This run uses the ASAP7 PDK with modified .lib files. The gates' delay, capacitance and power values were changed, so the results differ from those of the original ASAP7. The other PDK files (.lef, .gds, wire RC) are unchanged.

File: config.mk
export PLATFORM = asap7
export DESIGN_NAME = demux_lane_sequencer
export DESIGN_NICKNAME = d
export VERILOG_FILES = /design/src/rtl/demux_lane_sequencer.sv
export SDC_FILE = /design/constraint.sdc
export NUM_CORES = 1
export LEC_CHECK = 0
export BC_NLDM_LIB_FILES = /design/modified/asap7sc7p5t_AO_RVT_FF_nldm_211120.lib /design/modified/asap7sc7p5t_INVBUF_RVT_FF_nldm_220122.lib /design/modified/asap7sc7p5t_OA_RVT_FF_nldm_211120.lib /design/modified/asap7sc7p5t_SIMPLE_RVT_FF_nldm_211120.lib /design/modified/asap7sc7p5t_SEQ_RVT_FF_nldm_220123.lib
export BUFFER_PORTS_ARGS = -buffer_cell BUFx2_ASAP7_75t_R
export CAP_MARGIN = 25
export CORE_MARGIN = 2
export CORE_UTILIZATION = 59
export CORNER = BC
export CTS_CLUSTER_SIZE = 12
export DETAILED_ROUTE_END_ITERATION = 6
export PLACE_DENSITY = 0.83
export REMOVE_ABC_BUFFERS = 1
export SETUP_SLACK_MARGIN = 10.0
export SYNTH_ARGS = -nofsm -noshare
export SYNTH_HDL_FRONTEND = slang
export SYNTH_SLANG_ARGS = --single-unit
File: constraint.sdc
# times in ps, capacitances in fF
create_clock -name clk -period 870 [get_ports clk]
set_clock_uncertainty 10 [all_clocks]
set_input_delay 174 -clock clk [delete_from_list [all_inputs] [get_ports clk]]
set_output_delay 174 -clock clk [all_outputs]
set_load 0.5 [all_outputs]
File: src/rtl/demux_lane_sequencer.sv
// demux_lane_sequencer: buffers an incoming pixel stream in a small FIFO and
// feeds the 4-way pixel demux round-robin, BURST pixels per lane, in strict
// FIFO order. A lane that is not ready stalls the head; lanes are never skipped.
module demux_lane_sequencer #(
    parameter int BITS  = 2,
    parameter int DEPTH = 4,
    parameter int BURST = 4
) (
    input  logic                     clk,
    input  logic                     rst,
    input  logic                     in_valid,
    input  logic [BITS-1:0]          in_data,
    output logic                     in_ready,
    input  logic                     sof,
    input  logic [3:0]               lane_ready,
    output logic [1:0]               sel,
    output logic [BITS-1:0]          out_data,
    output logic                     out_valid,
    output logic [$clog2(DEPTH):0]   fifo_count
);

    localparam int AW   = $clog2(DEPTH);
    localparam int CNTW = AW + 1;
    localparam int CW   = (BURST > 1) ? $clog2(BURST) : 1;

    // Registered output stage towards the demux.
    typedef struct packed {
        logic            vld;
        logic [1:0]      sel;
        logic [BITS-1:0] data;
    } out_t;

    logic [DEPTH-1:0][BITS-1:0] mem_q, mem_d;
    logic [AW-1:0]              wr_ptr_q, wr_ptr_d;
    logic [AW-1:0]              rd_ptr_q, rd_ptr_d;
    logic [CNTW-1:0]            count_q, count_d;
    logic [1:0]                 cur_lane_q, cur_lane_d;
    logic [CW-1:0]              burst_cnt_q, burst_cnt_d;
    out_t                       out_q, out_d;

    logic                       push, pop;
    logic [1:0]                 eff_lane;
    logic [CW-1:0]              eff_cnt;

    // Acceptance depends only on the registered occupancy, never on this cycle's pop.
    assign in_ready   = (count_q < CNTW'(DEPTH));
    assign fifo_count = count_q;
    assign sel        = out_q.sel;
    assign out_data   = out_q.data;
    assign out_valid  = out_q.vld;

    // Handshake decisions; sof realigns the sequencer to lane 0 for this cycle.
    always_comb begin
        eff_lane = sof ? 2'd0 : cur_lane_q;
        eff_cnt  = sof ? '0 : burst_cnt_q;
        push     = in_valid & in_ready;
        pop      = (count_q != '0) & lane_ready[eff_lane];
    end

    // FIFO storage, pointers and occupancy; pointers wrap naturally (DEPTH is a power of 2).
    always_comb begin
        mem_d    = mem_q;
        wr_ptr_d = wr_ptr_q;
        rd_ptr_d = rd_ptr_q;
        count_d  = count_q;
        if (push) begin
            mem_d[wr_ptr_q] = in_data;
            wr_ptr_d        = wr_ptr_q + AW'(1);
        end
        if (pop) begin
            rd_ptr_d = rd_ptr_q + AW'(1);
        end
        case ({push, pop})
            2'b10:   count_d = count_q + CNTW'(1);
            2'b01:   count_d = count_q - CNTW'(1);
            default: count_d = count_q;
        endcase
    end

    // Lane/burst sequencing: advance to the next lane after BURST pops.
    always_comb begin
        cur_lane_d  = eff_lane;
        burst_cnt_d = eff_cnt;
        if (pop) begin
            if (eff_cnt == CW'(BURST - 1)) begin
                burst_cnt_d = '0;
                cur_lane_d  = eff_lane + 2'd1;
            end else begin
                burst_cnt_d = eff_cnt + CW'(1);
            end
        end
    end

    // Output register: pixel on pop, zero data otherwise; sel holds between pixels.
    always_comb begin
        out_d.vld  = pop;
        out_d.sel  = pop ? eff_lane : out_q.sel;
        out_d.data = pop ? mem_q[rd_ptr_q] : '0;
    end

    // FIFO state registers.
    always_ff @(posedge clk) begin
        if (rst) begin
            mem_q    <= '0;
            wr_ptr_q <= '0;
            rd_ptr_q <= '0;
            count_q  <= '0;
        end else begin
            mem_q    <= mem_d;
            wr_ptr_q <= wr_ptr_d;
            rd_ptr_q <= rd_ptr_d;
            count_q  <= count_d;
        end
    end

    // Sequencer and output registers.
    always_ff @(posedge clk) begin
        if (rst) begin
            cur_lane_q  <= '0;
            burst_cnt_q <= '0;
            out_q       <= '0;
        end else begin
            cur_lane_q  <= cur_lane_d;
            burst_cnt_q <= burst_cnt_d;
            out_q       <= out_d;
        end
    end

endmodule

File: asap7_excerpts/config.mk
# From asap7/config.mk (excerpt)
# A value set with ?= is a default, which the design's own settings replace.
export DONT_USE_CELLS          = *x1p*_ASAP7* *xp*_ASAP7*
export DONT_USE_CELLS          += SDF* ICG*
export MIN_ROUTING_LAYER       ?= M2
export MIN_CLK_ROUTING_LAYER   ?= M4
export MAX_ROUTING_LAYER       ?= M7
File: asap7_excerpts/tech.lef
# From asap7/lef/asap7_tech_1x_201209.lef (excerpt)
LAYER M1
  TYPE ROUTING ;
  DIRECTION VERTICAL ;
  PITCH 0.036 ;
  WIDTH 0.018 ;
END M1
LAYER M2
  TYPE ROUTING ;
  DIRECTION HORIZONTAL ;
  WIDTH 0.018 ;
  PITCH 0.045 0.036 ;
END M2
LAYER M3
  TYPE ROUTING ;
  DIRECTION VERTICAL ;
  PITCH 0.036 ;
  WIDTH 0.018 ;
END M3
LAYER M4
  TYPE ROUTING ;
  DIRECTION HORIZONTAL ;
  PITCH 0.048 ;
  WIDTH 0.024 ;
END M4
LAYER M5
  TYPE ROUTING ;
  DIRECTION VERTICAL ;
  PITCH 0.048 ;
  WIDTH 0.024 ;
END M5
LAYER M6
  TYPE ROUTING ;
  DIRECTION HORIZONTAL ;
  PITCH 0.064 ;
  WIDTH 0.032 ;
END M6
LAYER M7
  TYPE ROUTING ;
  DIRECTION VERTICAL ;
  PITCH 0.064 ;
  WIDTH 0.032 ;
  TYPE ROUTING ;
  DIRECTION VERTICAL ;
END M7
# From asap7/lef/asap7sc7p5t_28_R_1x_220121a.lef (excerpt)
SITE asap7sc7p5t
  CLASS CORE ;
  SIZE 0.054 BY 0.270 ;
END asap7sc7p5t
File: asap7_excerpts/setRC.tcl
# From asap7/setRC.tcl (excerpt)
# Resistance in kohm and capacitance in fF, per um of wire. Final timing uses extracted values instead.
set_layer_rc -layer M2 -resistance 4.62311E-02 -capacitance 1.84542E-01
set_layer_rc -layer M3 -resistance 3.63251E-02 -capacitance 1.53955E-01
set_layer_rc -layer M4 -resistance 2.03083E-02 -capacitance 1.89434E-01
set_layer_rc -layer M5 -resistance 1.93005E-02 -capacitance 1.71593E-01
set_layer_rc -layer M6 -resistance 1.18619E-02 -capacitance 1.76146E-01
set_layer_rc -layer M7 -resistance 1.25311E-02 -capacitance 1.47030E-01
set_wire_rc -signal -resistance 3.23151E-02 -capacitance 1.73323E-01
set_wire_rc -clock -resistance 5.13971E-02 -capacitance 1.44549E-01
File: asap7_excerpts/modified/cells.lib
/* modified .lib (not the original values) */
/* An excerpt, not the whole library; the values are the modified ones that the flow read. Cells:
   for some kinds of gate, the type with the most instances after synthesis of run 1. It also covers
   part of the worst setup path after synthesis of run 1. Delay tables are given for some arcs of
   that path, cut to the rows and columns near its slews and loads. Where several tables fit an
   arc's edges, the slowest sets its delay; tables that set no delay on this path are left out.
   Further tables are examples, with their first few index points only. Units and nominal
   conditions, the same in each file, are given once. Other cells, attributes and tables are
   omitted. */
/* /design/modified/asap7sc7p5t_AO_RVT_FF_nldm_211120.lib (modified) */
library (asap7sc7p5t_AO_RVT_FF_nldm_211120) {
  delay_model : table_lookup;
  capacitive_load_unit (1,ff);
  leakage_power_unit : "1pW";
  time_unit : "1ps";
  voltage_unit : "1V";
  nom_voltage : 0.77;
  lu_table_template (delay_template_7x7_x1) {
    variable_1 : input_net_transition;
    variable_2 : total_output_net_capacitance;
  }
  cell (AO211x2_ASAP7_75t_R) {
    area : 0.23328;
    pin (Y) {
      direction : output;
      function : "(A1 * A2) + (B) + (C)";
      timing () {
        related_pin : "B";
        timing_sense : positive_unate;
        timing_type : combinational;
        when : "(A1 * !A2 * !C)";
        cell_fall (delay_template_7x7_x1) {
          index_1 ("10, 20, 40");
          index_2 ("1.44, 2.88, 5.76");
          values ( \
            "35.6001, 40.4949, 48.6377", \
            "39.9232, 44.8173, 52.9503", \
            "46.2645, 51.354, 59.7111" \
          );
        }
      }
    }
    pin (A1) {
      direction : input;
      capacitance : 0.879155;
    }
    pin (A2) {
      direction : input;
      capacitance : 0.833082;
    }
    pin (B) {
      direction : input;
      capacitance : 0.79533;
    }
    pin (C) {
      direction : input;
      capacitance : 0.830777;
    }
  }
  cell (AO21x1_ASAP7_75t_R) {
    area : 0.08748;
    leakage_power () {
      value : 35.2665;
    }
    pin (Y) {
      direction : output;
      function : "(A1 * A2) + (B)";
    }
    pin (A1) {
      direction : input;
      capacitance : 0.545607;
    }
    pin (A2) {
      direction : input;
      capacitance : 0.558072;
    }
    pin (B) {
      direction : input;
      capacitance : 0.558327;
    }
  }
}
/* /design/modified/asap7sc7p5t_INVBUF_RVT_FF_nldm_220122.lib (modified) */
library (asap7sc7p5t_INVBUF_RVT_FF_nldm_211120) {
  lu_table_template (delay_template_7x7_x1) {
    variable_1 : input_net_transition;
    variable_2 : total_output_net_capacitance;
  }
  cell (BUFx2_ASAP7_75t_R) {
    area : 0.0729;
    leakage_power () {
      value : 46.0987;
    }
    pin (Y) {
      direction : output;
      function : "A";
    }
    pin (A) {
      direction : input;
      capacitance : 0.484715;
    }
  }
  cell (BUFx6f_ASAP7_75t_R) {
    area : 0.1458;
    pin (Y) {
      direction : output;
      function : "A";
      timing () {
        related_pin : "A";
        timing_sense : positive_unate;
        timing_type : combinational;
        cell_rise (delay_template_7x7_x1) {
          index_1 ("5, 10");
          index_2 ("2.88, 5.76, 11.52");
          values ( \
            "12.7447, 14.6813, 18.03", \
            "14.5409, 16.4676, 19.7873" \
          );
        }
      }
    }
    pin (A) {
      direction : input;
      capacitance : 1.11985;
    }
  }
  cell (INVx1_ASAP7_75t_R) {
    area : 0.04374;
    leakage_power () {
      value : 14.3511;
    }
    pin (Y) {
      direction : output;
      function : "!A";
      timing () {
        related_pin : "A";
        timing_sense : negative_unate;
        timing_type : combinational;
        cell_rise (delay_template_7x7_x1) {
          index_1 ("5, 10, 20");
          index_2 ("0.72, 1.44, 2.88");
          values ( \
            "7.10432, 9.80565, 15.0953", \
            "9.12604, 12.1059, 17.3717", \
            "11.9871, 15.9453, 22.1825" \
          );
        }
      }
    }
    pin (A) {
      direction : input;
      capacitance : 0.567484;
    }
  }
}
/* /design/modified/asap7sc7p5t_OA_RVT_FF_nldm_211120.lib (modified) */
library (asap7sc7p5t_OA_RVT_FF_nldm_211120) {
  lu_table_template (delay_template_7x7_x1) {
    variable_1 : input_net_transition;
    variable_2 : total_output_net_capacitance;
  }
  power_lut_template (power_template_7x7_x1) {
    variable_1 : input_transition_time;
    variable_2 : total_output_net_capacitance;
  }
  cell (OA211x2_ASAP7_75t_R) {
    area : 0.11664;
    leakage_power () {
      value : 52.7376;
    }
    pin (Y) {
      direction : output;
      function : "(A1 * B * C) + (A2 * B * C)";
      timing () {
        related_pin : "C";
        timing_sense : positive_unate;
        timing_type : combinational;
        when : "(A1 * A2 * B)";
        cell_fall (delay_template_7x7_x1) {
          index_1 ("10, 20, 40, 80");
          index_2 ("1.44, 2.88, 5.76");
          values ( \
            "46.7331, 51.4889, 59.0313", \
            "52.0806, 56.8445, 64.3622", \
            "63.645, 68.4121, 75.9083", \
            "83.3011, 88.3732, 96.1892" \
          );
        }
      }
      internal_power () {
        related_pin : "C";
        when : "(!A1 * A2 * B)";
        rise_power (power_template_7x7_x1) {
          index_1 ("5, 10");
          index_2 ("1.44, 2.88");
          values ( \
            "0.188659, 0.193591", \
            "0.18691, 0.191675" \
          );
        }
      }
    }
    pin (A1) {
      direction : input;
      capacitance : 0.405875;
    }
    pin (A2) {
      direction : input;
      capacitance : 0.427814;
    }
    pin (B) {
      direction : input;
      capacitance : 0.327763;
    }
    pin (C) {
      direction : input;
      capacitance : 0.335446;
    }
  }
}
/* /design/modified/asap7sc7p5t_SIMPLE_RVT_FF_nldm_211120.lib (modified) */
library (asap7sc7p5t_SIMPLE_RVT_FF_nldm_250407) {
  lu_table_template (delay_template_7x7) {
    variable_1 : input_net_transition;
    variable_2 : total_output_net_capacitance;
  }
  power_lut_template (power_template_7x7) {
    variable_1 : input_transition_time;
    variable_2 : total_output_net_capacitance;
  }
  cell (AND3x1_ASAP7_75t_R) {
    area : 0.08748;
    cell_leakage_power : 29.6619;
    leakage_power () {
      value : 29.6619;
    }
    pin (Y) {
      direction : output;
      function : "(A * B * C)";
      timing () {
        related_pin : "C";
        timing_sense : positive_unate;
        timing_type : combinational;
        cell_rise (delay_template_7x7) {
          index_1 ("10, 20");
          index_2 ("0.72, 1.44");
          values ( \
            "28.1303, 32.2388", \
            "30.0241, 34.1463" \
          );
        }
      }
    }
    pin (A) {
      direction : input;
      capacitance : 0.561857;
    }
    pin (B) {
      direction : input;
      capacitance : 0.526704;
    }
    pin (C) {
      direction : input;
      capacitance : 0.555059;
    }
  }
  cell (NAND2x1_ASAP7_75t_R) {
    area : 0.08748;
    cell_leakage_power : 31.3998;
    leakage_power () {
      value : 31.3998;
    }
    pin (Y) {
      direction : output;
      function : "(!A) + (!B)";
      timing () {
        related_pin : "A";
        timing_sense : negative_unate;
        timing_type : combinational;
        cell_rise (delay_template_7x7) {
          index_1 ("5, 10, 20");
          index_2 ("0.72, 1.44, 2.88");
          values ( \
            "14.3466, 18.0508, 25.2512", \
            "17.3789, 21.1052, 28.3546", \
            "22.7445, 27.1782, 34.7134" \
          );
        }
      }
      internal_power () {
        related_pin : "B";
        rise_power (power_template_7x7) {
          index_1 ("5, 10");
          index_2 ("0.72, 1.44, 2.88");
          values ( \
            "0.31079, 0.339794, 0.366332", \
            "0.283459, 0.308623, 0.337892" \
          );
        }
      }
    }
    pin (A) {
      direction : input;
      capacitance : 0.798445;
    }
    pin (B) {
      direction : input;
      capacitance : 0.799607;
    }
  }
  cell (NOR2x1_ASAP7_75t_R) {
    area : 0.08748;
    cell_leakage_power : 23.8539;
    leakage_power () {
      value : 23.8539;
    }
    pin (Y) {
      direction : output;
      function : "(!A * !B)";
      timing () {
        related_pin : "B";
        timing_sense : negative_unate;
        timing_type : combinational;
        cell_fall (delay_template_7x7) {
          index_1 ("10, 20");
          index_2 ("0.72, 1.44, 2.88");
          values ( \
            "14.1875, 18.1446, 25.1584", \
            "17.6206, 22.853, 31.2206" \
          );
        }
      }
    }
    pin (A) {
      direction : input;
      capacitance : 1.1766;
    }
    pin (B) {
      direction : input;
      capacitance : 1.19253;
    }
  }
  cell (OR3x1_ASAP7_75t_R) {
    area : 0.08748;
    cell_leakage_power : 58.2454;
    leakage_power () {
      value : 58.2454;
    }
    pin (Y) {
      direction : output;
      function : "(A) + (B) + (C)";
    }
    pin (A) {
      direction : input;
      capacitance : 0.490271;
    }
    pin (B) {
      direction : input;
      capacitance : 0.45989;
    }
    pin (C) {
      direction : input;
      capacitance : 0.484701;
    }
  }
  cell (OR4x2_ASAP7_75t_R) {
    area : 0.11664;
    pin (Y) {
      direction : output;
      function : "(A) + (B) + (C) + (D)";
      timing () {
        related_pin : "D";
        timing_sense : positive_unate;
        timing_type : combinational;
        cell_fall (delay_template_7x7) {
          index_1 ("20, 40");
          index_2 ("1.44, 2.88");
          values ( \
            "37.9434, 41.6126", \
            "40.894, 44.5617" \
          );
        }
      }
    }
    pin (A) {
      direction : input;
      capacitance : 0.492715;
    }
    pin (B) {
      direction : input;
      capacitance : 0.460477;
    }
    pin (C) {
      direction : input;
      capacitance : 0.458762;
    }
    pin (D) {
      direction : input;
      capacitance : 0.472286;
    }
  }
  cell (XNOR2x2_ASAP7_75t_R) {
    area : 0.16038;
    cell_leakage_power : 83.3571;
    leakage_power () {
      value : 83.3571;
    }
    pin (Y) {
      direction : output;
      function : "(A * B) + (!A * !B)";
    }
    pin (A) {
      direction : input;
      capacitance : 1.16882;
    }
    pin (B) {
      direction : input;
      capacitance : 1.09549;
    }
  }
  cell (XOR2x2_ASAP7_75t_R) {
    area : 0.16038;
    pin (Y) {
      direction : output;
      function : "(A * !B) + (!A * B)";
      timing () {
        related_pin : "B";
        timing_sense : non_unate;
        timing_type : combinational;
        cell_rise (delay_template_7x7) {
          index_1 ("10, 20, 40");
          index_2 ("1.44, 2.88, 5.76");
          values ( \
            "38.8499, 42.8672, 49.705", \
            "43.379, 47.3928, 54.2341", \
            "50.1551, 54.151, 60.9834" \
          );
        }
      }
    }
    pin (A) {
      direction : input;
      capacitance : 1.07549;
    }
    pin (B) {
      direction : input;
      capacitance : 1.16828;
    }
  }
}
/* /design/modified/asap7sc7p5t_SEQ_RVT_FF_nldm_220123.lib (modified) */
library (asap7sc7p5t_SEQ_RVT_FF_nldm_220123) {
  lu_table_template (delay_template_7x7) {
    variable_1 : input_net_transition;
    variable_2 : total_output_net_capacitance;
  }
  power_lut_template (passive_power_template_7x1) {
    variable_1 : input_transition_time;
  }
  cell (DFFHQNx1_ASAP7_75t_R) {
    area : 0.2916;
    leakage_power () {
      value : 66.3071;
    }
    pin (QN) {
      direction : output;
      function : "IQN";
      timing () {
        related_pin : "CLK";
        timing_sense : non_unate;
        timing_type : rising_edge;
        cell_rise (delay_template_7x7) {
          index_1 ("5, 10, 20");
          index_2 ("0.72, 1.44");
          values ( \
            "59.4086, 65.2717", \
            "62.1769, 67.97", \
            "66.6894, 72.556" \
          );
        }
      }
    }
    pin (CLK) {
      direction : input;
      capacitance : 0.469809;
      internal_power () {
        when : "(!D * !QN)";
        fall_power (passive_power_template_7x1) {
          index_1 ("5, 10");
          values ( \
            "0.598549, 0.593718" \
          );
        }
      }
    }
    pin (D) {
      direction : input;
      capacitance : 0.559215;
    }
    ff (IQN,IQNN) {
      clocked_on : "CLK";
      next_state : "!D";
    }
  }
}
Results with the modified .lib:
== After elaboration in Yosys (flattened, before gate mapping) ==
Index checks and enable logic that the tools add are counted.

* Register bits: 24
* Latch bits: 0
* Bits in writable memories: 0
* ROM bits: 0
* Bits of input ports: 10
* Output and inout bits: 9
* Logic and storage cells: 47
* Memories: 0

* Add/sub/neg operators: 6
* Multipliers: 0
* Divide/modulo/power cells: 0
* $lt $le $gt $ge: 5
* Equal/unequal tests: 3
* Shifts and indexed selects: 0
* Multiplexer cells: 14
* Bitwise operators: 3
* Reductions and logical operators: 4

{| class="wikitable"
|+ Operators with widths
! operator !! number
|-
| $mux 2 || 8
|-
| $lt 2x3->1 const B || 3
|-
| $add 2x1->2 const B || 4
|-
| $bwmux 8 || 1
|-
| $pmux 3 s2 || 1
|-
| $bmux 2 s2 || 1
|-
| $demux 2 s2 || 1
|-
| $eq 2x2->1 const B || 2
|-
| $add 3x1->3 const B || 1
|-
| $lt 3x3->1 const B || 1
|-
| $reduce_bool 3->1 || 1
|-
| $sub 3x1->3 const B || 1
|-
| $and 1x1->1 || 2
|-
| $bmux 1 s2 || 1
|-
| $eq 2x1->1 const B || 1
|-
| $ge 2x1->1 const B || 1
|-
| $reduce_bool 2->1 || 1
|-
| $reduce_or 2->1 || 1
|-
| $logic_and 1x1->1 || 1
|-
| $mux 1 || 1
|-
| $not 1->1 || 1
|}

== Logic depth before layout (Yosys ltp) ==
Gate-level depths: netlist of run 1.

* Depth after elaboration: 6
* Mapped depth: 8
* Mapped depth without buffers: 6

== Worst setup path after synthesis of run 1 ==
Ideal clock, no wire load.

* Path kind: input to register
* Start point: input sof
* End point: register cur_lane_q[1]
* Library setup time: 25.5 ps
* Data arrival time: 410.2 ps
* Data required time: 834.5 ps
* Setup slack: 424.3 ps
* Stages on the path: 7
* Buffers on the path: 1
* Cell sequence: BUFx6f -> NOR2x1 -> OA211x2 -> AO211x2 -> OR4x2 -> XOR2x2 -> AND3x1

* Cells in the longest elaborated chain, start to end: 5
* Elaborated cells on any way between the ends: 9
* Those cells by class: add/sub (1); eq/ne (1); mux (6); bitwise (1)

{| class="wikitable"
|+ Ends and longest elaborated chain
! item !! line !! source
|-
| from (decl) || 14 || <nowiki>input logic sof,</nowiki>
|-
| $mux 2 || 54 || <nowiki>eff_lane = sof ? 2'd0 : cur_lane_q;</nowiki>
|-
| $bmux 1 s2 || 57 || <nowiki>pop = (count_q != '0) & lane_ready[eff_lane];</nowiki>
|-
| $mux 1 (implied by the code) || 57 ||
|-
| $and 1x1->1 || 57 ||
|-
| $mux 2 (*) || 84 || <nowiki>if (pop) begin</nowiki>
|-
| to (signal assigned) || 123 || <nowiki>cur_lane_q <= cur_lane_d;</nowiki>
|-
| to (decl) || 37 || <nowiki>logic [1:0] cur_lane_q, cur_lane_d;</nowiki>
|}

Every way passes the cells marked *; elsewhere a longest branch is shown, timed or not. The select of a mux whose other input is x is not followed.
A chain may end at the register's enable or synchronous reset.

== Worst setup path in the final report of run 1 ==
Ends and elaborated chain as after synthesis.

== Cells and area after synthesis of run 1, for the excerpt's cell types ==
{| class="wikitable"
|+ Instances and area
! library cell !! number !! total area (um^2)
|-
| DFFHQNx1 || 24 || 6.998
|-
| INVx1 || 19 || 0.831
|-
| NAND2x1 || 18 || 1.575
|-
| OA211x2 || 15 || 1.750
|-
| BUFx2 || 13 || 0.948
|-
| AND3x1 || 7 || 0.612
|-
| NOR2x1 || 5 || 0.437
|-
| XNOR2x2 || 4 || 0.642
|-
| BUFx6f || 2 || 0.292
|-
| AO21x1 || 2 || 0.175
|-
| OR3x1 || 2 || 0.175
|-
| AO211x2 || 1 || 0.233
|-
| XOR2x2 || 1 || 0.160
|-
| OR4x2 || 1 || 0.117
|-
| types not in the excerpt (14) || 24 || 2.726
|-
| all cells || 138 || 17.671
|}

== Worst setup path after synthesis of run 1, arc by arc ==
Ideal clock, no wire load.

* Path kind: input to register
* Input arrival: 174.0 ps

{| class="wikitable"
|+ Arcs
! library cell !! arc !! transitions !! input slew (ps) !! load capacitance (fF) !! cell delay (ps) !! output arrival (ps)
|-
| BUFx6f || A -> Y || rise -> rise || 0.0 || 6.16 || 13.1 || 187.1
|-
| NOR2x1 || B -> Y || rise -> fall || 10.8 || 0.74 || 14.6 || 201.7
|-
| OA211x2 || C -> Y || fall -> fall || 33.1 || 1.27 || 59.1 || 260.8
|-
| AO211x2 || B -> Y || fall -> fall || 17.9 || 3.03 || 44.3 || 305.1
|-
| OR4x2 || D -> Y || fall -> fall || 24.3 || 1.68 || 39.2 || 344.3
|-
| XOR2x2 || B -> Y || fall -> rise || 14.8 || 0.56 || 38.5 || 382.8
|-
| AND3x1 || C -> Y || rise -> rise || 10.9 || 0.56 || 27.4 || 410.2
|}

* Data arrival time: 410.2 ps
* Data required time: 834.5 ps
* Setup slack: 424.3 ps

Results with the modified .lib:
==> impl_table.tex, run 1 <==
\begin{tabular}{lr}
\hline
Metric & Value \\
\hline
\multicolumn{2}{l}{\textbf{Final layout}} \\
Count of non-filler cells in the finished layout & 183 \\
Total area of multi-input combinational cells & between 8 and 9 um2 \\
Filler cell count & 140 \\
Total number of nets in the final design & between 150 and 200 \\
Design Area, Final & between 15 and 20 um2 \\
Fraction of final layout cells with drive strength greater than 1 & a little over two fifths \\
Area growth from synthesis to layout & 8.33\% \\
Count of inserted antenna diode cells & 0 \\
Sequential cell area in the final layout & approximately 7.0 um2 \\
\multicolumn{2}{l}{\textbf{Worst setup path}} \\
R2R cell count & 6 \\
CP Launch Type & input port \\
Startpoint of the most critical register-to-register path & cur\_lane\_q[0]\$\_SDFF\_PP0\_ \\
Setup Crit Path Kind & in2reg \\
Worst Setup End Kind & flip-flop \\
Critical-path maximum fanout & 14 \\
Arrival time worst endpoint & 465 ps \\
Worst endpoint required time & between 800 and 900 ps \\
Flop2flop setup slack & about 470 ps \\
Reg-to-reg critical path endpoint & cur\_lane\_q[1]\$\_SDFF\_PP0\_ \\
\multicolumn{2}{l}{\textbf{Power}} \\
Power per unit of standard cell area & roughly 4400 nW/um2 \\
Post-layout power & 0.0849 mW \\
Static leakage & 5.71 nW \\
Maximum resistive drop on vdd & between 2 and 2.5 mV \\
\multicolumn{2}{l}{\textbf{Yosys}} \\
List of most frequent post-synthesis cells & 24 x DFFHQNx1\_ASAP7\_75t\_R, 19 x INVx1\_ASAP7\_75t\_R, 18 x NAND2x1\_ASAP7\_75t\_R, 15 x OA211x2\_ASAP7\_75t\_R, 13 x BUFx2\_ASAP7\_75t\_R \\
Syn Area/Cell & $\sim$0.13 um2 \\
Synth warn & 1 \\
Fraction of synthesized cell area taken by the top area cell type & between 30\% and 40\% \\
Fraction of the yosys area taken by sequential cells & 39.6\% \\
Combined area of all synthesized cells & around 18 um2 \\
Syn Inst Count & about 140 \\
Count of cell types in the netlist & 28 \\
Primary FF master, synth & DFFHQNx1\_ASAP7\_75t\_R \\
Proportion of synthesized flip-flops having asynchronous set or reset & 0\% \\
Cell with the most instances after synthesis & DFFHQNx1\_ASAP7\_75t\_R \\
Synth area leaders & DFFHQNx1\_ASAP7\_75t\_R 40\%, OA211x2\_ASAP7\_75t\_R 9.9\%, NAND2x1\_ASAP7\_75t\_R 8.9\% \\
Area leader, netlist & DFFHQNx1\_ASAP7\_75t\_R \\
Total of flip-flops plus latches after synthesis & 24 \\
\multicolumn{2}{l}{\textbf{STA}} \\
RSZ-0062 raised after global routing & no \\
Hold Slack & roughly 73 ps \\
Final-report setup violation count & 0 \\
Worst-Margin Slew & approximately 89 ps \\
Relative slew slack & roughly 72\% \\
Final hold violation count & 0 \\
Period utilisation layout & 51.8\% \\
Setup\_tns & 0 ps \\
Minimum clock period after layout & approximately 450 ps \\
Maximum clock frequency & 2220 MHz \\
Number of max-slew violations in the final report & 0 \\
\multicolumn{2}{l}{\textbf{Die}} \\
Die H & 9.47 um \\
Num rows & 19 \\
IO Count & 19 \\
Die Width & $\sim$9.5 um \\
Starting Density & between 60\% and 70\% \\
Placeable core region & approximately 28 um2 \\
Area of the die & about 90 um2 \\
\multicolumn{2}{l}{\textbf{Clocking}} \\
Postcts setup bufs & 0 \\
Inserted Clock Buffers & 3 \\
Buffer depth of the longest clock path & 2 \\
TritonCTS Sinks & 24 \\
CTS H-tree lvls & 1 \\
Quantity of hold-fixing buffers added after cts & 0 \\
CTS tree & done \\
Clock latency reported for the late side of the worst-skew pair & $\sim$40 ps \\
Count of cells resized by post-cts repair & 0 \\
CTS root buffer & BUFx2\_ASAP7\_75t\_R \\
CTS clk-pin slew, worst paths & around 33 ps \\
\multicolumn{2}{l}{\textbf{Route}} \\
First drt pass iteration count & 4 \\
Detailed-route wire length per cell & 1.51 um \\
Vias per cell & just over 6 \\
DRC errors left & 0 \\
Initial detailed-routing violation count & 66 \\
Total via count in the routed design & $\sim$1100 \\
ANT nets after route & 0 \\
Final Routed Wirelength & 277 um \\
\multicolumn{2}{l}{\textbf{Global route}} \\
Vias in the first global route & $\sim$1000 \\
Remaining global-route overflow & 0 \\
Pin count of the biggest net entering global routing & 19 \\
Global-route wire length before repair & $\sim$450 um \\
Overall fraction of global-route tracks in use & 3.69\% \\
\multicolumn{2}{l}{\textbf{Hold path}} \\
Hold depth & 2 \\
Min-delay worst type & reg2reg \\
Startpoint of the tightest hold check path & fifo\_count[1]\$\_SDFFE\_PP0P\_ \\
Endpoint of the worst hold path & fifo\_count[1]\$\_SDFFE\_PP0P\_ \\
\multicolumn{2}{l}{\textbf{Placement}} \\
Instance area at placement & between 15 and 20 um2 \\
Count of port buffers added during placement & 18 \\
Routability-driven placement congestion ratio & between 0.5 and 0.6 \\
Half-perimeter wire length of the detailed placement result & 220 um \\
Cells after DPL & roughly 180 \\
\multicolumn{2}{l}{\textbf{Job}} \\
Max Cap Viol & 0 \\
\multicolumn{2}{l}{\textbf{Run status}} \\
Result of the run & finished clean \\
\hline
\end{tabular}
[placed cells by master, fill, tap and decap left out, types with 2 or more instances in the layout]
cell                  instances
OA211x2_ASAP7_75t_R          15
XNOR2x2_ASAP7_75t_R           4
INVx1_ASAP7_75t_R            19
NAND2x1_ASAP7_75t_R          18
NOR2x1_ASAP7_75t_R            5
BUFx2_ASAP7_75t_R            21
AND3x1_ASAP7_75t_R            7
OA21x2_ASAP7_75t_R            6
OAI21x1_ASAP7_75t_R           3
AND2x2_ASAP7_75t_R            4
AO21x1_ASAP7_75t_R            2
OR3x1_ASAP7_75t_R             2
DFFHQNx1_ASAP7_75t_R         24
[kinds of logic after synthesis]
group / count (synthesis) / synth area share (%)
compound gates: 31 / 21.0
xor+xnor: 5 / 4.54
buf+inv: 35 / 12.0
flops: 24 / 39.6
simple gates: 43 / 22.8
[final cells by class]
class	instances	area share, %
multi-input cells	79	44.6
well taps	38	5.79
clock inverters	1	0.381
flip-flops and latches	24	36.6
clock buffers	3	1.14
repair buffers	18	6.85
inverters	20	4.65
[worst max-delay path, cell delays in order]
cell and delay [ps]:
BUFx2_ASAP7_75t_R 22, NOR2x1_ASAP7_75t_R 21, OA211x2_ASAP7_75t_R 63, AO211x2_ASAP7_75t_R 69
OR4x2_ASAP7_75t_R 46, XOR2x2_ASAP7_75t_R 39, AND3x1_ASAP7_75t_R 28
[metrics by stage]
stage	setup slack [ps]	utilization [%]
2_1_floorplan	417	-
3_3_place_gp	380	68.1
3_5_place_dp	374	68.1
4_1_cts	421	69.1
5_1_grt	416	69.1
6_report	419	69.1
[worst max path at each step]
| stage | startpoint | endpoint | slack (ps) | depth (start not counted) |
|---|---|---|---|---|
| floorplan | sof | cur_lane_q[1]$_SDFF_PP0_ | 417 | 6 |
| global placement | sof | cur_lane_q[1]$_SDFF_PP0_ | 380 | 7 |
| detailed placement | sof | cur_lane_q[1]$_SDFF_PP0_ | 374 | 7 |
| CTS | sof | cur_lane_q[1]$_SDFF_PP0_ | 421 | 7 |
| global route | sof | cur_lane_q[1]$_SDFF_PP0_ | 416 | 7 |
| finish | sof | cur_lane_q[1]$_SDFF_PP0_ | 419 | 7 |
[where the power goes]
part	total, mW	internal [mW]	switching, mW
Clock	0.0169	0.00457	0.0123
Combinational	0.0256	0.0154	0.0103
Sequential	0.0424	0.0393	0.00310
Total	0.0849	0.0592	0.0257
[per-layer routing]
| metal | vias to the layer above | global-route usage (%) | wire length, um | share of wire (%) |
|---|---|---|---|---|
| M7 | - | 0 | 0 | 0 |
| M1 | 461 | - | - | - |
| M4 | 8 | 2.19 | 28 | 10 |
| M3 | 50 | 6.89 | 128 | 46 |
| M2 | 587 | 8.07 | 110 | 40 |
| M5 | 0 | 0.877 | 10 | 3.6 |
| M6 | 0 | 0 | 0 | 0 |
[state kept, by name (all words and copies together), names as in the netlist]
register     cells
out_valid        1
burst_cnt_q      2
rd_ptr_q         2
wr_ptr_q         2
cur_lane_q       2
fifo_count       3
sel              2
out_data         2
mem_q            8
No activity file was read; power rests on OpenSTA's default activity.
==> run 2, diff against run 1 <==
ABC_AREA = 1   (was not set)
CORE_ASPECT_RATIO = 0.5   (was not set)
CORE_UTILIZATION = 52   (was 59)
PLACE_DENSITY = 0.77   (was 0.83)
clock period = 370 ps   (was 870 ps; I/O delays follow)
Results with the modified .lib:
==> run 2 against run 1 <==
Synthesized area grew 16%. Synthesized cell count grew 30%. Design area grew 12%. Non-clock buffer count is the same. Register-to-register slack lost 430 ps. Utilization shrank 8.7 points. Critical endpoint is now cur_lane_q[0]$_SDFF_PP0_. Largest cell class unchanged. Highest routed layer unchanged.
==> impl_table.tex, run 2 <==
\begin{tabular}{lr}
\hline
Metric & Value \\
\hline
\multicolumn{2}{l}{\textbf{Final layout}} \\
Max reg flops & 8 \\
Count of inserted antenna diode cells & 0 \\
Design Area, Final & between 20 and 25 um2 \\
Count of non-filler cells in the finished layout & around 220 \\
Most used cells in the layout excluding fill and tap cells & 36 x INVx1\_ASAP7\_75t\_R, 31 x NAND2x1\_ASAP7\_75t\_R, 24 x DFFHQNx1\_ASAP7\_75t\_R \\
Total number of nets in the final design & roughly 200 \\
Area growth from synthesis to layout & 5.50\% \\
Fraction of final layout cells with drive strength greater than 1 & 24.2\% \\
Most common cell after layout, fill and taps aside & INVx1\_ASAP7\_75t\_R \\
Register with the highest flop count & mem\_q \\
\multicolumn{2}{l}{\textbf{Power}} \\
Power per unit of standard cell area & 8450 nW/um2 \\
Maximum resistive drop on vdd & about 2.1 mV \\
Static leakage & $\sim$6.4 nW \\
\multicolumn{2}{l}{\textbf{Hold path}} \\
Min-delay worst type & in2reg \\
Startpoint of the tightest hold check path & rst \\
Hold depth & 2 \\
\multicolumn{2}{l}{\textbf{Yosys}} \\
Compound-cell area share of the yosys netlist & 23.6\% \\
Synth warn & 1 \\
Count of cell types in the netlist & 23 \\
Largest family of logic cells by synthesized area & simple AND/OR/NAND/NOR gates \\
Area share of fa/ha/maj cells after synthesis & 0\% \\
Syn Inst Count & 179 \\
Primary FF master, synth & DFFHQNx1\_ASAP7\_75t\_R \\
Cell with the most instances after synthesis & INVx1\_ASAP7\_75t\_R \\
Syn Area/Cell & 0.114 um2 \\
Fraction of the yosys area taken by sequential cells & approximately a third \\
Proportion of synthesized flip-flops having asynchronous set or reset & 0\% \\
Synth area leaders & DFFHQNx1\_ASAP7\_75t\_R 34\%, NAND2x1\_ASAP7\_75t\_R 13\%, INVx1\_ASAP7\_75t\_R 7.7\% \\
List of most frequent post-synthesis cells & 36 x INVx1\_ASAP7\_75t\_R, 31 x NAND2x1\_ASAP7\_75t\_R, 24 x DFFHQNx1\_ASAP7\_75t\_R \\
XOR/XNOR Fraction of Synth Area & 0.786\% \\
Area leader, netlist & DFFHQNx1\_ASAP7\_75t\_R \\
Combined area of all synthesized cells & around 20 um2 \\
Simple-gate portion of the synthesized area & 25.7\% \\
Total of flip-flops plus latches after synthesis & 24 \\
Fraction of synthesized cell area taken by the top area cell type & between 30 and 40\% \\
\multicolumn{2}{l}{\textbf{Worst setup path}} \\
Worst Setup End Kind & flip-flop \\
Arrival time worst endpoint & between 300 and 400 ps \\
Worst Setup SP & cur\_lane\_q[0]\$\_SDFF\_PP0\_ \\
Worst endpoint required time & between 300 and 400 ps \\
R2R cell count & 6 \\
Critical-path maximum fanout & 6 \\
Startpoint of the most critical register-to-register path & cur\_lane\_q[0]\$\_SDFF\_PP0\_ \\
Setup Crit Path Kind & reg2reg \\
CP Launch Type & flip-flop \\
\multicolumn{2}{l}{\textbf{Route}} \\
Total via count in the routed design & around 1300 \\
Detailed-route wire length per cell & between 1 and 1.5 um \\
ANT nets after route & 0 \\
First drt pass iteration count & 3 \\
M2 wire length & 128 um \\
Total length of routed M4 wires & between 20 and 25 um \\
Vias per cell & roughly 6 \\
Routed wire length on M3 & roughly 140 um \\
DRC errors left & 0 \\
Final Routed Wirelength & 303 um \\
Initial detailed-routing violation count & 28 \\
\multicolumn{2}{l}{\textbf{Clocking}} \\
CTS tree & done \\
Buffer depth of the longest clock path & 2 \\
CTS root buffer & BUFx2\_ASAP7\_75t\_R \\
Quantity of hold-fixing buffers added after cts & 0 \\
CTS clk-pin slew, worst paths & 33 ps \\
Clock latency reported for the late side of the worst-skew pair & around 40 ps \\
CTS H-tree lvls & 1 \\
Postcts setup bufs & 0 \\
Count of cells resized by post-cts repair & 0 \\
Inserted Clock Buffers & 3 \\
TritonCTS Sinks & 24 \\
\multicolumn{2}{l}{\textbf{Die}} \\
Die Width & 12.9 um \\
Die H & about 8.4 um \\
Starting Density & 57.3\% \\
Area of the die & roughly 110 um2 \\
IO Count & 19 \\
Placeable core region & 35.6 um2 \\
Num rows & 15 \\
\multicolumn{2}{l}{\textbf{STA}} \\
Minimum clock period after layout & between 300 and 400 ps \\
Setup\_tns & 0 ps \\
Number of max-slew violations in the final report & 0 \\
Final-report setup violation count & 0 \\
Final hold violation count & 0 \\
Maximum clock frequency & around 3000 MHz \\
Period utilisation layout & roughly nine tenths \\
Worst-Margin Slew & 101 ps \\
Relative slew slack & 68.4\% \\
RSZ-0062 raised after global routing & no \\
\multicolumn{2}{l}{\textbf{Placement}} \\
Cells after DPL & about 210 \\
Routability-driven placement congestion ratio & 0.523 \\
Count of port buffers added during placement & 18 \\
Instance area at placement & between 20 and 25 um2 \\
Half-perimeter wire length of the detailed placement result & roughly 250 um \\
\multicolumn{2}{l}{\textbf{Global route}} \\
Global-route wire length before repair & about 500 um \\
Pin count of the biggest net entering global routing & 18 \\
Remaining global-route overflow & 0 \\
Vias in the first global route & 1173 \\
Overall fraction of global-route tracks in use & under 10\% \\
\multicolumn{2}{l}{\textbf{Run status}} \\
Result of the run & finished clean \\
\multicolumn{2}{l}{\textbf{Job}} \\
Max Cap Viol & 0 \\
\hline
\end{tabular}
run 2: routing by layer:
| metal | vias to the layer above | part of all wire [%] | global-route usage (%) |
|---|---|---|---|
| M1 | 563 | - | - |
| M2 | 648 | 42 | 7.62 |
| M3 | 43 | 45 | 6.49 |
| M4 | 12 | 6.9 | 1.50 |
| M5 | 0 | 5.9 | 1.58 |
| M6 | 0 | 0 | 0 |
| M7 | - | 0 | 0 |
run 2: final cells by class:
type	instances	area (um2)
Sequential cell	24	7.00
Tap cell	30	0.875
Multi-Input combinational cell	101	10.2
Clock inverter	1	0.0729
Fill cell	185	14.1
Inverter	39	1.84
Timing Repair Buffer	18	1.31
Clock buffer	3	0.219
run 2: through the flow:
stage	utilization [%]	hold WS [ps]	setup WS (ps)	power, mW
6_report	60.4	33.7	34.6	0.182
5_1_grt	60.4	32.5	17.8	0.189
4_1_cts	60.4	33.6	36.2	0.183
3_5_place_dp	59.6	78.1	32.7	0.145
3_3_place_gp	59.6	78.6	38.6	0.145
2_1_floorplan	-	55.8	58.1	0.135
run 2: final timing paths:
kind                                                   end  slack, ps
worst max-delay path              cur_lane_q[0]$_SDFF_PP0_         35
worst min-delay path            fifo_count[2]$_SDFFE_PP0P_         34
worst max register to register    cur_lane_q[0]$_SDFF_PP0_         35
worst min register to register       mem_q[1]$_SDFFE_PP0P_         82
run 2: cell families (layout without fill, tap and decap cells):
family	Yosys count	count (layout)
simple gates	55	55
xor+xnor	1	1
buf+inv	54	61
flops	24	24
compound gates	45	45
run 2: power breakdown:
group,total [mW],switching (mW),internal (mW)
registers,0.0935,0.00482,0.0887
logic,0.0483,0.0252,0.0232
clock network,0.0401,0.0294,0.0107
run 2: worst max-delay path, stage by stage, from the launching register on:
cell                  delay [ps]
DFFHQNx1_ASAP7_75t_R          98
OR3x1_ASAP7_75t_R             45
NAND3x2_ASAP7_75t_R           23
AOI21x1_ASAP7_75t_R           52
NAND2x2_ASAP7_75t_R           46
OAI21x1_ASAP7_75t_R           20
AOI21x1_ASAP7_75t_R           24
